**src/rtl/uart_pkg.sv**
```systemverilog
// Shared types and helpers for the UART transmit feeder.
package uart_pkg;

    typedef logic [7:0] byte_t;

    typedef enum logic [1:0] {
        IDLE = 2'd0,
        SEND = 2'd1,
        GAP  = 2'd2
    } feeder_state_t;

    function automatic int clks_per_bit(input int clk_freq, input int baud_rate);
        return clk_freq / baud_rate;
    endfunction

endpackage

```
**src/rtl/sync_fifo.sv**
```systemverilog
// Single-clock FIFO with registered read data; a pop loads q on the next edge.
module sync_fifo #(
    parameter int DEPTH = 16,
    parameter int WIDTH = 8
) (
    input  logic                     clk,
    input  logic                     rst_n,
    input  logic                     push,
    input  logic [WIDTH-1:0]         data,
    input  logic                     pop,
    output logic [WIDTH-1:0]         q,
    output logic                     full,
    output logic                     empty,
    output logic [$clog2(DEPTH):0]   level
);

    localparam int AW = $clog2(DEPTH);
    localparam int LW = AW + 1;

    logic [WIDTH-1:0] mem [DEPTH];
    logic [WIDTH-1:0] q_reg;
    logic [AW-1:0]    wr_ptr_reg;
    logic [AW-1:0]    rd_ptr_reg;
    logic [LW-1:0]    level_reg;
    logic [LW-1:0]    level_next;
    logic             full_reg;
    logic             push_ok;
    logic             pop_ok;

    // A push against a full FIFO is dropped even if a pop frees a slot this cycle.
    assign push_ok = push && !full_reg;
    assign pop_ok  = pop && (level_reg != '0);

    always_comb begin
        level_next = level_reg;
        if (push_ok && !pop_ok) begin
            level_next = level_reg + 1'b1;
        end else if (!push_ok && pop_ok) begin
            level_next = level_reg - 1'b1;
        end
    end

    always_ff @(posedge clk or negedge rst_n) begin
        if (!rst_n) begin
            wr_ptr_reg <= '0;
            rd_ptr_reg <= '0;
            level_reg  <= '0;
            full_reg   <= 1'b0;
        end else begin
            if (push_ok) begin
                wr_ptr_reg <= wr_ptr_reg + 1'b1;
            end
            if (pop_ok) begin
                rd_ptr_reg <= rd_ptr_reg + 1'b1;
            end
            level_reg <= level_next;
            full_reg  <= (level_next == LW'(DEPTH));
        end
    end

    // Storage carries no reset so it maps onto block RAM.
    always_ff @(posedge clk) begin
        if (push_ok) begin
            mem[wr_ptr_reg] <= data;
        end
        if (pop_ok) begin
            q_reg <= mem[rd_ptr_reg];
        end
    end

    assign q     = q_reg;
    assign full  = full_reg;
    assign empty = (level_reg == '0);
    assign level = level_reg;

endmodule

```
**src/rtl/uart_tx_feeder.sv**
```systemverilog
// Buffers bytes and paces them into a UART transmitter, one strobed frame slot per byte.
// Optional statistics outputs are enabled by defining UART_TX_FEEDER_STATS_EN.
module uart_tx_feeder
    import uart_pkg::*;
#(
    parameter int CLK_FREQ   = 25000000,
    parameter int BAUD_RATE  = 115200,
    parameter int DEPTH      = 16,
    parameter int WRITE_BITS = 8,
    parameter int GAP_BITS   = 2
) (
    input  logic                   i_clk,
    input  logic                   i_rst_n,
    input  byte_t                  i_data,
    input  logic                   i_valid,
    output logic                   o_ready,
    output byte_t                  o_bin,
    output logic                   o_write_flag,
    output logic [$clog2(DEPTH):0] o_level,
    output logic                   o_busy
`ifdef UART_TX_FEEDER_STATS_EN
    ,
    output logic [15:0]            o_sent_count,
    output logic                   o_overflow
`endif
);

    localparam int CPB       = clks_per_bit(CLK_FREQ, BAUD_RATE);
    localparam int WRITE_CYC = WRITE_BITS * CPB;
    localparam int GAP_CYC   = GAP_BITS * CPB;
    localparam int CNT_W     = (WRITE_CYC > 1) ? $clog2(WRITE_CYC) : 1;
    localparam int LVL_W     = $clog2(DEPTH) + 1;

    localparam logic [CNT_W-1:0] SEND_LAST = CNT_W'(WRITE_CYC - 1);
    localparam logic [CNT_W-1:0] GAP_LAST  = CNT_W'(GAP_CYC - 1);
    localparam logic [CNT_W-1:0] GAP_POP   = CNT_W'(GAP_CYC - 2);

    feeder_state_t    state_reg;
    feeder_state_t    state_next;
    logic [CNT_W-1:0] cnt_reg;
    logic [CNT_W-1:0] cnt_next;
    byte_t            bin_reg;
    byte_t            bin_next;
    logic             flag_reg;
    logic             flag_next;
    logic             pending_reg;
    logic             pending_next;

    logic             fifo_push;
    logic             fifo_pop;
    byte_t            fifo_q;
    logic             fifo_full;
    logic             fifo_empty;
    logic [LVL_W-1:0] fifo_level;

    assign fifo_push = i_valid && !fifo_full;

    sync_fifo #(
        .DEPTH (DEPTH),
        .WIDTH (8)
    ) u_fifo (
        .clk   (i_clk),
        .rst_n (i_rst_n),
        .push  (fifo_push),
        .data  (i_data),
        .pop   (fifo_pop),
        .q     (fifo_q),
        .full  (fifo_full),
        .empty (fifo_empty),
        .level (fifo_level)
    );

    // pending marks a byte popped last cycle whose read data lands in fifo_q now.
    always_comb begin
        state_next   = state_reg;
        cnt_next     = cnt_reg;
        bin_next     = bin_reg;
        flag_next    = flag_reg;
        pending_next = pending_reg;
        fifo_pop     = 1'b0;
        case (state_reg)
            IDLE: begin
                if (pending_reg) begin
                    bin_next     = fifo_q;
                    flag_next    = 1'b1;
                    cnt_next     = '0;
                    pending_next = 1'b0;
                    state_next   = SEND;
                end else if (!fifo_empty) begin
                    fifo_pop     = 1'b1;
                    pending_next = 1'b1;
                end
            end
            SEND: begin
                if (cnt_reg == SEND_LAST) begin
                    flag_next  = 1'b0;
                    cnt_next   = '0;
                    state_next = GAP;
                end else begin
                    cnt_next = cnt_reg + 1'b1;
                end
            end
            GAP: begin
                if (cnt_reg == GAP_LAST) begin
                    cnt_next = '0;
                    if (pending_reg) begin
                        bin_next     = fifo_q;
                        flag_next    = 1'b1;
                        pending_next = 1'b0;
                        state_next   = SEND;
                    end else begin
                        state_next = IDLE;
                    end
                end else begin
                    cnt_next = cnt_reg + 1'b1;
                    // Pop one cycle early so the next frame starts right as the gap ends.
                    if ((cnt_reg == GAP_POP) && !fifo_empty) begin
                        fifo_pop     = 1'b1;
                        pending_next = 1'b1;
                    end
                end
            end
            default: begin
                state_next = IDLE;
            end
        endcase
    end

    always_ff @(posedge i_clk or negedge i_rst_n) begin
        if (!i_rst_n) begin
            state_reg   <= IDLE;
            cnt_reg     <= '0;
            bin_reg     <= '0;
            flag_reg    <= 1'b0;
            pending_reg <= 1'b0;
        end else begin
            state_reg   <= state_next;
            cnt_reg     <= cnt_next;
            bin_reg     <= bin_next;
            flag_reg    <= flag_next;
            pending_reg <= pending_next;
        end
    end

    assign o_ready      = !fifo_full;
    assign o_bin        = bin_reg;
    assign o_write_flag = flag_reg;
    assign o_level      = fifo_level;
    assign o_busy       = (state_reg != IDLE) || pending_reg || !fifo_empty;

`ifdef UART_TX_FEEDER_STATS_EN
    logic [15:0] sent_count_reg;
    logic        overflow_reg;

    always_ff @(posedge i_clk or negedge i_rst_n) begin
        if (!i_rst_n) begin
            sent_count_reg <= '0;
            overflow_reg   <= 1'b0;
        end else begin
            if ((state_next == SEND) && (state_reg != SEND)) begin
                sent_count_reg <= sent_count_reg + 16'd1;
            end
            if (i_valid && fifo_full) begin
                overflow_reg <= 1'b1;
            end
        end
    end

    assign o_sent_count = sent_count_reg;
    assign o_overflow   = overflow_reg;
`endif

endmodule

```
**config.mk**
```make
export PLATFORM = asap7
export DESIGN_NAME = uart_tx_feeder
export DESIGN_NICKNAME = d
export VERILOG_FILES = /design/src/rtl/uart_pkg.sv /design/src/rtl/sync_fifo.sv /design/src/rtl/uart_tx_feeder.sv
export SDC_FILE = /design/constraint.sdc
export NUM_CORES = 1
export LEC_CHECK = 0
export ABC_AREA = 1
export ABC_CLOCK_PERIOD_IN_PS = 978
export CAP_MARGIN = 40
export CORE_ASPECT_RATIO = 0.5
export CORE_MARGIN = 2
export CORE_UTILIZATION = 55
export CORNER = WC
export CTS_CLUSTER_DIAMETER = 30
export DETAILED_ROUTE_END_ITERATION = 7
export DONT_BUFFER_PORTS = 1
export PLACE_DENSITY_LB_ADDON = 0.25
export SLEW_MARGIN = 10
export SYNTH_ARGS = -nofsm -noshare
export SYNTH_HDL_FRONTEND = slang
export SYNTH_SLANG_ARGS = --single-unit
```
**constraint.sdc**
```tcl
# times in ps, capacitances in fF
create_clock -name i_clk -period 978 [get_ports i_clk]
set_input_delay 146.7 -clock i_clk [delete_from_list [all_inputs] [get_ports i_clk]]
set_output_delay 146.7 -clock i_clk [all_outputs]
set_load 5 [all_outputs]
```
**After elaboration in Yosys (flattened, before gate mapping)**

Memory sizes are Yosys's and may differ from the RTL's. A register that Yosys moved wholly into a read port is not among the register bits.
Cells that the tools add are included.

- Register bits: 37
- Bits in writable memories: 128
- Input bits: 11
- Output and inout port bits: 16
- Word-level logic and storage cells: 76
- Memories: 1

- Add/sub/neg operators: 5
- Equal/unequal tests: 10
- Mux-type cells: 28
- Reduce and logical (&&, ||, !) cells: 23

Memories:

| name | depth | width | read ports | clocked after memory_dff | wr ports | RTL line | text |
|---|---|---|---|---|---|---|---|
| u_fifo.mem | 16 | 8 | 1 | 1 | 1 | sync_fifo.sv:20 | `logic [WIDTH-1:0] mem [DEPTH];` |

Operator list:

| kind | number |
|---|---|
| $mux 11 | 3 |
| $pmux 11 s3 | 1 |
| $eq 11x9->1 const B | 2 |
| $mux 8 | 2 |
| $pmux 8 s2 | 1 |
| $mux 1 | 12 |
| $add 11x1->11 const B | 1 |
| $eq 11x11->1 const B | 1 |
| $mux 5 | 2 |
| $add 4x1->4 const B | 2 |
| $logic_and 1x1->1 | 6 |
| $mux 2 | 3 |
| $ne 2x2->1 const B | 3 |
| $pmux 2 s3 | 1 |
| $reduce_and 2->1 | 3 |
| $reduce_and 3->1 | 2 |
| $add 5x1->5 const B | 1 |
| $eq 5x5->1 const B | 1 |
| $logic_not 5->1 | 1 |
| $reduce_bool 5->1 | 1 |
| $sub 5x1->5 const B | 1 |
| $logic_not 1->1 | 4 |
| $pmux 1 s2 | 2 |
| $reduce_bool 2->1 | 2 |
| 7 further kinds | 8 |

**Longest topological paths before layout**

Gate-level depths: netlist of run 1.

- Depth in word-level cells: 11
- Mapped depth: 12
- Mapped depth without buffers: 12

**Hierarchy**

From an unflattened synthesis of run 1, not the netlist that was laid out.

- Cell total of the unflattened synthesis: 955
- Area total of the unflattened synthesis: 126.992 um2

Modules (own cells, without submodules):

| module | times used | cells an instance | area an instance (um2) | seq. area each (um2) |
|---|---|---|---|---|
| sync_fifo | 1 | 789 | 104.655 | 44.965 |
| uart_tx_feeder | 1 | 166 | 22.337 | 8.719 |

**Worst setup path before layout of run 1**

OpenSTA, ideal clock, no wires.

- Path type: input-to-reg
- Start point: input i_valid
- End point: memory u_fifo.mem[11][5]
- Library setup time: 28.4 ps
- Arrival: 514.9 ps
- Required time: 949.6 ps
- Setup slack: 434.7 ps
- Cell stages on the path: 8
- Path buffers: 2
- Cells stage by stage: AND2x2 -> INVx1 -> OR3x1 -> OR3x1 -> BUFx2 -> BUFx2 -> NAND2x1 -> OA21x2

- Word-level cells in the longest chain between the ends: 4

Ends and longest elaborated chain:

| element | RTL line | text |
|---|---|---|
| start, declared | uart_tx_feeder.sv:15 | `input logic i_valid,` |
| $logic_and 1x1->1 | uart_tx_feeder.sv:56 | `assign fifo_push = i_valid && !fifo_full;` |
| $logic_and 1x1->1 | sync_fifo.sv:31 | `assign push_ok = push && !full_reg;` |
| $mux 1 | sync_fifo.sv:63 | `if (push_ok) begin` |
| $mux 1 (implied by the code) | sync_fifo.sv:64 | `mem[wr_ptr_reg] <= data;` |
| end, declared | sync_fifo.sv:20 |  |

No other way between the ends.

==> key figures, run 1 <==
Worst setup path
  – FF-to-FF Start: u_fifo.rd_ptr_reg[1]
  – CP startpoint: u_fifo.rd_ptr_reg[1]
  – Top delay family on crit path: flip-flops
  – Crit path top cell by count: OA21x2
  – Crit. path cell count: 8
  – Critical Path Source Type: register
  – Crit path to: u_fifo.q[0]
  – Cell depth of the worst flop-to-flop path: 8
  – Arrival time worst endpoint: around 770 ps
  – CP Capture Type: register
  – Worst reg2reg path endpoint: u_fifo.q[0]
  – Bufs and invs on worst path: 2
  – R2R setup slack: between 300 and 400 ps
  – CP Data Required Time: 1090 ps
  – Slowest CP cell: DFFASRHQNx1
  – Crit Path Max Fanout: 33
  – Worst path max stage delay: roughly 190 ps
  – Cell breakdown of the critical path: INVx2 > BUFx2 > NAND2x1 > OA21x2 > OA21x2 > AOI221x1 > NOR2x1 > AOI22x1
  – Setup Crit Path Kind: register to register

Timing
  – Count of pins over their slew limit: 0
  – Slew @ Worst Pin: 256.6 ps
  – Slew headroom: 0.1981
  – Period minus WS final: 656.8 ps
  – Unrepaired setup endpoints after global routing: false
  – Fin. Hold Viols: 0
  – Final worst-path cycle share: 0.6716
  – Clock Skew: around 8.7 ps
  – Final setup TNS: 0 ps
  – Final setup violation count: 0
  – FMAX: 1522 MHz

Clock tree
  – Clk root buf: BUFx4
  – Worst skew pair latency: between 100 and 150 ps
  – Inserted Clock Buffers: 17
  – CTS tree: built
  – CTS max path bufs: 2
  – H-tree level count: 4
  – TritonCTS Sinks: ~170
  – Clock transition at path regs: 25 ps

Floorplan
  – Die Height: about 14 um
  – Site Rows: 38
  – Die W: roughly 25 um
  – Initial Util: 0.5617
  – Io pins: 27
  – Total die area: about 360 sq um
  – Core ar.: roughly 210 sq um

Worst hold path
  – HP Class: input port to async pin

Synth
  – Unique masters post-synth: 33
  – Syn avg cell area: 0.1343 sq um
  – Post-Syn Area: around 120 sq um
  – Post-synth top cells: 191 x AO21x1, 137 x NOR2x1, 136 x DFFHQNx1
  – Most numerous cell in the Yosys netlist: AO21x1
  – Area share of the largest cell type after synthesis: 0.3310
  – Number of synthesized register bits: approximately 170
  – Yosys warning count: 1
  – Asr flop ratio synth: 0.2139
  – Synth Flop Type: DFFHQNx1
  – Cells after Synth: 892
  – Dominant cell type by area after synthesis: DFFHQNx1
  – Synth top area cells: DFFHQNx1 33%, AO21x1 14%, DFFASRHQNx1 12%, NOR2x1 10%, OA21x2 5.3%
  – Seq/Total Area, Yosys: 0.4481

Finish
  – Post-Layout Inst Area: 124.7 sq um
  – Fraction of layout cells with a size suffix above 1: 0.1795
  – Area Growth Syn to Fin: 4.077%
  – Ant. Diodes: 0
  – Max FFs per register: about 130
  – Nets: between 800 and 900

Outcome
  – Outcome: finished, final reports clean

Global routing
  – Largest net degree at the start of global routing: 39
  – Total track usage: 0.07577
  – Total grt overflow: 0
  – First-pass GRT wire length: about 3500 um
  – Number of global-route vias before repair: about 6600

Routing
  – M2 Wirelength: around 940 um
  – Via Count: roughly 7500
  – Initial drt markers: between 200 and 250
  – Drt pass-1 iters: 4
  – M3 wire len: between 900 and 1000 um
  – Total Wirelength: between 2000 and 2500 um
  – # DRC: 0
  – ANT nets after route: 0
  – DR WL/cell: ~2.3 um
  – Vias per inst: between 7 and 8
  – Top Metal Used: M5
  – M4 WL: 273 um

Power
  – Overall power: approximately 0.00067 W
  – PwrDens: 5411 mW/mm^2
  – Worst VDD drop: roughly 2.0 mV
  – Leakage power: around 1400 nW

Placed design
  – Area post-placement: 119.1 sq um
  – HPWL after DPL: approximately 1500 um
  – Placer congestion estimate: roughly 0.56
  – Port buffer count: 0

Job
  – Max-cap violations: 0
==> cell type report <==
cell class              instances  area, sq um
multi-input cells             602        58.83
inverters                      49        2.347
clock inverters                 5       0.7290
flip-flops and latches        173        53.68
clock buffers                  25        4.753
fillers                      1054        88.62
repair buffers                  6       0.5103
well taps                      76        2.216
tie cells                      37        1.618
==> report_power, final <==
| part | total, W | internal [W] | switching [W] |
|---|---|---|---|
| combinational | 0.000198 | 0.000109 | 0.0000881 |
| sequential | 0.000335 | 0.000284 | 0.0000503 |
| clock | 0.000142 | 0.0000808 | 0.0000610 |
| total | 0.000675 | 0.000474 | 0.000199 |
==> layer usage <==
layer	vias up	GRT usage
M1	2940	-
M2	4121	0.1943
M3	424	0.1366
M4	37	0.02376
M5	0	0.01731
M6	0	0
M7	-	0
==> metrics by stage <==
step	setup WS, ps	std cells	util	hold WS [ps]
2_1_floorplan	434.7	928	-	78.23
3_3_place_gp	341.8	942	0.5582	84.85
3_5_place_dp	335.9	942	0.5582	86.58
4_1_cts	327.2	973	0.5846	18.92
5_1_grt	294.6	973	0.5846	12.68
6_report	321.2	973	0.5846	19.33
==> cells by family (layout without fill, tap and decap cells) <==
group           count (synthesis)  in the layout  synth area share
simple gates                  277            277            0.2155
flops                         173            173            0.4481
compound gates                307            307            0.2514
buf+inv                       116             85           0.06048
xor+xnor                       18             18           0.02410
other cells                     1             37         0.0003651
==> what timing repair did <==
action | in CTS | in global routing
hold buffers | 1 | 0
endpoints found under the setup margin | 0 | 0
setup buffers | 0 | 0
hold endpoints to repair | 37 | 0
==> cell usage in the layout, fill, tap and decap left out, types with 2 or more instances in the layout <==
cell type / netlist / routed
AOI21x1: 7 / 7
NAND2x1: 63 / 63
AND3x1: 20 / 20
AO21x1: 191 / 191
OR3x1: 24 / 24
NOR2x1: 137 / 137
DFFASRHQNx1: 37 / 37
OA21x2: 62 / 62
AO221x1: 12 / 12
OAI21x1: 8 / 8
TIEHIx1: 1 / 37
NAND3x1: 7 / 7
BUFx2: 66 / 8
XOR2x2: 17 / 17
BUFx10: 0 / 19
OAI22x1: 5 / 5
OA211x2: 17 / 17
AND2x2: 10 / 10
NAND2x2: 6 / 6
INVx2: 4 / 6
INVx1: 42 / 40
INVx5: 0 / 4
NOR3x1: 5 / 5
AOI221x1: 2 / 2
NOR2x2: 2 / 2
DFFHQNx1: 136 / 136
AOI22x1: 2 / 2
INVx4: 2 / 2
==> how the worst min path moves through the flow <==
stage,cells after the start,end,slack (ps)
2_1_floorplan,1,u_fifo.q[5],78
3_3_place_gp,1,o_write_flag,85
3_5_place_dp,1,o_write_flag,87
4_1_cts,1,u_fifo.wr_ptr_reg[2],19
5_1_grt,1,u_fifo.wr_ptr_reg[0],13
6_report,1,u_fifo.wr_ptr_reg[0],19
No activity file was read; power rests on OpenSTA's default activity.
==> run 2, diff against run 1 <==
--- a/config.mk
+++ b/config.mk
@@ -6,7 +6,7 @@
 export NUM_CORES = 1
 export LEC_CHECK = 0
 export ABC_AREA = 1
-export ABC_CLOCK_PERIOD_IN_PS = 978
+export ABC_CLOCK_PERIOD_IN_PS = 545
 export CAP_MARGIN = 40
 export CORE_ASPECT_RATIO = 0.5
 export CORE_MARGIN = 2
==> constraint.sdc (replaced) <==
# times in ps, capacitances in fF
create_clock -name i_clk -period 545 [get_ports i_clk]
set_input_delay 81.75 -clock i_clk [delete_from_list [all_inputs] [get_ports i_clk]]
set_output_delay 81.75 -clock i_clk [all_outputs]
set_load 5 [all_outputs]
==> key figures, run 2 (synthesis gave the netlist of run 1 again) <==
Worst setup path
  – Worst path max stage delay: 119 ps
  – FF-to-FF Start: cnt_reg[9]
  – CP Data Required Time: around 640 ps
  – CP Capture Type: register
  – Cell breakdown of the critical path: INVx1 > NOR2x1 > NAND2x1 > NOR2x1 > AOI21x1 > NAND2x1 > AOI21x1 > NOR3x1 > NOR2x1 > NAND2x1 > NOR3x2
  – Critical Path Source Type: register
  – Top delay family on crit path: simple AND/OR/NAND/NOR gates
  – Slowest CP cell: DFFASRHQNx1
  – Crit Path Max Fanout: 6
  – Worst reg2reg path endpoint: u_fifo.full
  – Bufs and invs on worst path: 1
  – Arrival time worst endpoint: about 620 ps
  – Setup Crit Path Kind: register to register
  – Cell depth of the worst flop-to-flop path: 11
  – R2R setup slack: around 19 ps

Routing
  – Vias per inst: about 7.7
  – # DRC: 0
  – Via Count: 7813
  – Total Wirelength: around 2200 um
  – Drt pass-1 iters: 4
  – DR WL/cell: 2.199 um
  – ANT nets after route: 0
  – Initial drt markers: between 200 and 250

Placed design
  – Port buffer count: 0
  – HPWL after DPL: 1453 um
  – Placer congestion estimate: ~0.57
  – Placed cell count: 971
  – Dpl ws: approximately 7 ps

Global routing
  – First-pass GRT wire length: around 3500 um
  – Total track usage: 0.07440
  – Number of global-route vias before repair: 6835
  – Largest net degree at the start of global routing: 45
  – Total grt overflow: 0

Clock tree
  – H-tree level count: 4
  – Worst skew pair latency: 125 ps
  – CTS tree: built
  – Clock transition at path regs: ~26 ps
  – TritonCTS Sinks: 173
  – CTS max path bufs: 2
  – Clk root buf: BUFx4
  – Inserted Clock Buffers: 17

Worst hold path
  – Worst Hold Endpoint: u_fifo.mem[12][6]
  – Hold Crit Depth: 2
  – HP Class: input port to register
  – HP Start: i_data[6]

Finish
  – Fraction of layout cells with a size suffix above 1: 0.2203
  – Most frequent cells in the layout: 191 x AO21x1, 137 x NOR2x1, 136 x DFFHQNx1
  – Max FFs per register: 128
  – Non-filler instance count after layout: 1020
  – Nets: around 940
  – Most common cell after layout, fill and taps aside: AO21x1
  – Ant. Diodes: 0
  – Area Growth Syn to Fin: 7.776%

Power
  – Leakage power: approximately 1500 nW
  – PwrDens: 9492 mW/mm^2
  – Switching Share: 0.2969
  – Sequential power share: 0.489
  – Internal: between 0.0008 and 0.0009 W
  – Sw power: ~0.00036 W
  – Clock Power Share: 0.219
  – Comb power frac: 0.293
  – Worst VDD drop: about 3.6 mV

Timing
  – Slew @ Worst Pin: about 240 ps
  – Final setup violation count: 0
  – Fin. Hold Viols: 0
  – Slew headroom: 0.2372
  – Final worst-path cycle share: 0.9652
  – FMAX: between 1500 and 2000 MHz
  – Period minus WS final: 526.0 ps
  – Count of pins over their slew limit: 0
  – Worst hold slack: 22.49 ps
  – Clock Skew: 8.766 ps
  – Worst setup margin: about 19 ps

Floorplan
  – Io pins: 27
  – Site Rows: 38
  – Total die area: 359.1 sq um
  – Core ar.: approximately 210 sq um
  – Initial Util: 0.5617
  – Die Height: roughly 14 um
  – Die W: 24.87 um

Outcome
  – Outcome: finished, final reports clean

Job
  – Max-cap violations: 0
## run 2: power groups by stage
stage / sequential [W] / clock (W) / combinational [W]
after floorplan: 0.000594 / 0 / 0.000332
after global placement: 0.000606 / 0 / 0.000346
after detailed placement: 0.000607 / 0 / 0.000349
after CTS: 0.000598 / 0.000270 / 0.000358
after global routing: 0.000606 / 0.000280 / 0.000377
final: 0.000599 / 0.000268 / 0.000359
## run 2: timing repair
| item | CTS | global route |
|---|---|---|
| endpoints found under the setup margin | 0 | 2 |
| hold endpoints to repair | 165 | 0 |
| hold buffers | 12 | 0 |
| setup buffers | 0 | 5 |
## run 2: how the worst max path moves through the flow
stage,from,end,slack (ps),cells after the start
floorplan,u_fifo.full,u_fifo.mem[11][5],8,8
global placement,cnt_reg[9],u_fifo.full,18,11
detailed placement,cnt_reg[9],u_fifo.full,7,11
CTS,cnt_reg[9],u_fifo.full,0.2,11
global route,cnt_reg[9],u_fifo.full,-1,11
finish,cnt_reg[9],u_fifo.full,19,11
## run 2: cell type report
| type | count | area, sq um |
|---|---|---|
| fill | 1081 | 84.18 |
| multi-input combinational | 602 | 58.83 |
| sequential | 173 | 53.68 |
| clock buffer | 22 | 4.622 |
| timing repair buffer | 51 | 3.966 |
| inverter | 49 | 2.347 |
| tap | 76 | 2.216 |
| clock inverter | 10 | 1.837 |
| tie | 37 | 1.618 |
## run 2: worst reg2reg max path, stage delays in order (launching register included)
cell	delay, ps
DFFASRHQNx1	119
INVx1	45
NOR2x1	26
NAND2x1	21
NOR2x1	21
AOI21x1	41
NAND2x1	32
AOI21x1	59
NOR3x1	49
NOR2x1	31
NAND2x1	28
NOR3x2	22
## run 2: through the flow
| stage | power [W] | area [sq um] | utilization | TNS (ps) |
|---|---|---|---|---|
| after global routing | 0.001263 | 129.1 | 0.6053 | -1.337 |
| after CTS | 0.001226 | 128.7 | 0.6036 | 0 |
| after floorplan | 0.0009254 | 121.4 | - | 0 |
| final | 0.001226 | 129.1 | 0.6053 | 0 |
| after global placement | 0.0009523 | 121.3 | 0.5685 | 0 |
| after detailed placement | 0.0009565 | 121.3 | 0.5685 | 0 |
## run 2: per-layer routing
| layer | vias up | global-route usage | routed length (um) |
|---|---|---|---|
| M7 | - | 0 | 0 |
| M4 | 34 | 0.01841 | 230 |
| M5 | 0 | 0.01128 | 26 |
| M6 | 0 | 0 | 0 |
| M2 | 4335 | 0.1887 | 947 |
| M3 | 412 | 0.1439 | 1039 |
| M1 | 3032 | - | - |
==> run 3, diff against run 2 <==
--- a/config.mk
+++ b/config.mk
@@ -15,7 +15,8 @@
 export CTS_CLUSTER_DIAMETER = 30
 export DETAILED_ROUTE_END_ITERATION = 7
 export DONT_BUFFER_PORTS = 1
-export PLACE_DENSITY_LB_ADDON = 0.25
+export PLACE_DENSITY = 0.73
+export RECOVER_POWER = 100
 export SLEW_MARGIN = 10
 export SYNTH_ARGS = -nofsm -noshare
 export SYNTH_HDL_FRONTEND = slang
==> key figures, run 3 (synthesis gave the netlist of run 1 again) <==
Outcome
  – Outcome: finished, final reports clean

Worst hold path
  – HP Start: i_data[3]
  – HP Class: input port to register
  – Hold Crit Depth: 2
  – Worst Hold Endpoint: u_fifo.mem[9][3]

Timing
  – Slew headroom: 0.1722
  – Final setup TNS: 0 ps
  – Count of pins over their slew limit: 0
  – FMAX: around 1900 MHz
  – Period minus WS final: 531.7 ps
  – Fin. Hold Viols: 0
  – Slew @ Worst Pin: between 200 and 300 ps
  – Worst hold slack: ~21 ps
  – Clock Skew: 8.247 ps
  – Final setup violation count: 0
  – Final worst-path cycle share: 0.9756

Worst setup path
  – Crit Path Max Fanout: 6
  – Critical Path Source Type: register
  – Arrival time worst endpoint: 633 ps
  – Setup Crit Path Kind: register to register
  – CP Capture Type: register
  – Worst reg2reg path endpoint: u_fifo.full
  – CP Data Required Time: approximately 650 ps
  – R2R setup slack: 13 ps
  – FF-to-FF Start: u_fifo.level[3]
  – Cell depth of the worst flop-to-flop path: 10

Power
  – Comb power frac: 0.294
  – Clock Power Share: 0.223
  – Switching Share: 0.2878
  – Leakage power: between 1500 and 2000 nW
  – Internal: between 0.0008 and 0.0009 W
  – Sequential power share: 0.483
  – PwrDens: 9597 mW/mm^2
  – Sw power: around 0.00036 W
  – Worst VDD drop: just under 4 mV

Routing
  – DR WL/cell: 2.245 um
  – ANT nets after route: 0
  – Vias per inst: 7.696
  – Drt pass-1 iters: 4
  – Via Count: a little under 8000
  – Initial drt markers: 225
  – Total Wirelength: 2297 um
  – # DRC: 0

Clock tree
  – CTS max path bufs: 2
  – H-tree level count: 4
  – Clk root buf: BUFx4
  – Inserted Clock Buffers: 17
  – CTS tree: built
  – TritonCTS Sinks: 173
  – Clock transition at path regs: between 20 and 30 ps
  – Worst skew pair latency: between 100 and 150 ps

Global routing
  – Largest net degree at the start of global routing: 44
  – Total grt overflow: 0
  – Total track usage: 0.07755
  – M3 usage: 0.1506
  – M2 Track Usage GR: 0.1917
  – Most Used Layer, Global Route: M2
  – First-pass GRT wire length: ~3600 um
  – Number of global-route vias before repair: 6975
  – M4 global-route usage: 0.01777

Placed design
  – Placer congestion estimate: roughly 0.56
  – Port buffer count: 0
  – HPWL after DPL: about 1500 um

Finish
  – Max FFs per register: roughly 130
  – Nets: 945
  – Register area: between 50 and 60 sq um
  – Area Growth Syn to Fin: 7.545%
  – Fill cell total of the finished layout: 1074
  – Area of the multi-input gates: approximately 59 sq um
  – Most common cell after layout, fill and taps aside: AO21x1
  – Ant. Diodes: 0
  – Fraction of layout cells with a size suffix above 1: 0.2228
  – Most frequent cells in the layout: 191 x AO21x1, 137 x NOR2x1, 136 x DFFHQNx1

Floorplan
  – Total die area: around 360 sq um
  – Site Rows: 38
  – Die W: approximately 25 um
  – Initial Util: 0.5617
  – Die Height: between 10 and 15 um
  – Core ar.: 213.3 sq um
  – Io pins: 27

Job
  – Max-cap violations: 0
## run 3: worst max path at each step
stage / startpoint / endpoint / slack, ps / depth (start not counted)
floorplan: u_fifo.full / u_fifo.mem[11][5] / 8 / 8
global placement: cnt_reg[9] / u_fifo.full / 16 / 11
detailed placement: cnt_reg[9] / u_fifo.full / 5 / 11
CTS: u_fifo.level[0] / u_fifo.full / 14 / 11
global route: u_fifo.level[0] / u_fifo.full / -2 / 11
finish: u_fifo.level[3] / u_fifo.full / 13 / 10
## run 3: what timing repair did
action | CTS | global route
setup buffers | 2 | 5
pin swaps | 0 | 1
endpoints found under the setup margin | 1 | 1
hold buffers | 11 | 0
endpoints found under the hold margin | 165 | 0
## run 3: through the flow
step           cells   power, W  setup slack, ps  utilization  cell area [sq um]
2_1_floorplan    928  0.0009254            8.438            -              121.4
3_3_place_gp     973  0.0009540            15.79       0.5696              121.5
3_5_place_dp     973  0.0009582            5.125       0.5696              121.5
4_1_cts         1018   0.001236            13.99       0.6033              128.7
5_1_grt         1023   0.001273           -2.302       0.6040              128.8
6_report        1023   0.001237            13.30       0.6040              128.8
## run 3: critical path, stage by stage, from the launching register on
cell and delay [ps]:
DFFASRHQNx1 119, INVx4 21, BUFx2 58, NOR3x1 50, NOR2x1 33, NAND2x1 28
AOI21x1 63, NOR3x1 50, NOR2x1 31, NAND2x1 28, NOR3x2 20
## run 3: routing by layer
metal	wire (um)	vias up
M6	0	0
M5	43	2
M1	-	3038
M4	213	54
M3	1074	405
M2	965	4374
M7	0	-
## run 3: power groups by stage
stage	clock [W]	combinational, W	sequential (W)
6_report	0.000276	0.000363	0.000598
5_1_grt	0.000287	0.000381	0.000606
4_1_cts	0.000278	0.000361	0.000597
3_5_place_dp	0	0.000352	0.000606
3_3_place_gp	0	0.000349	0.000605
2_1_floorplan	0	0.000332	0.000594
## run 3: cell type report
type,instances,share of cell area
tie,37,0.01256
sequential,173,0.4167
inverter,49,0.01822
clock buffer,28,0.04277
tap,76,0.01720
clock inverter,4,0.004413
timing repair buffer,54,0.03157
multi-input combinational,602,0.4566
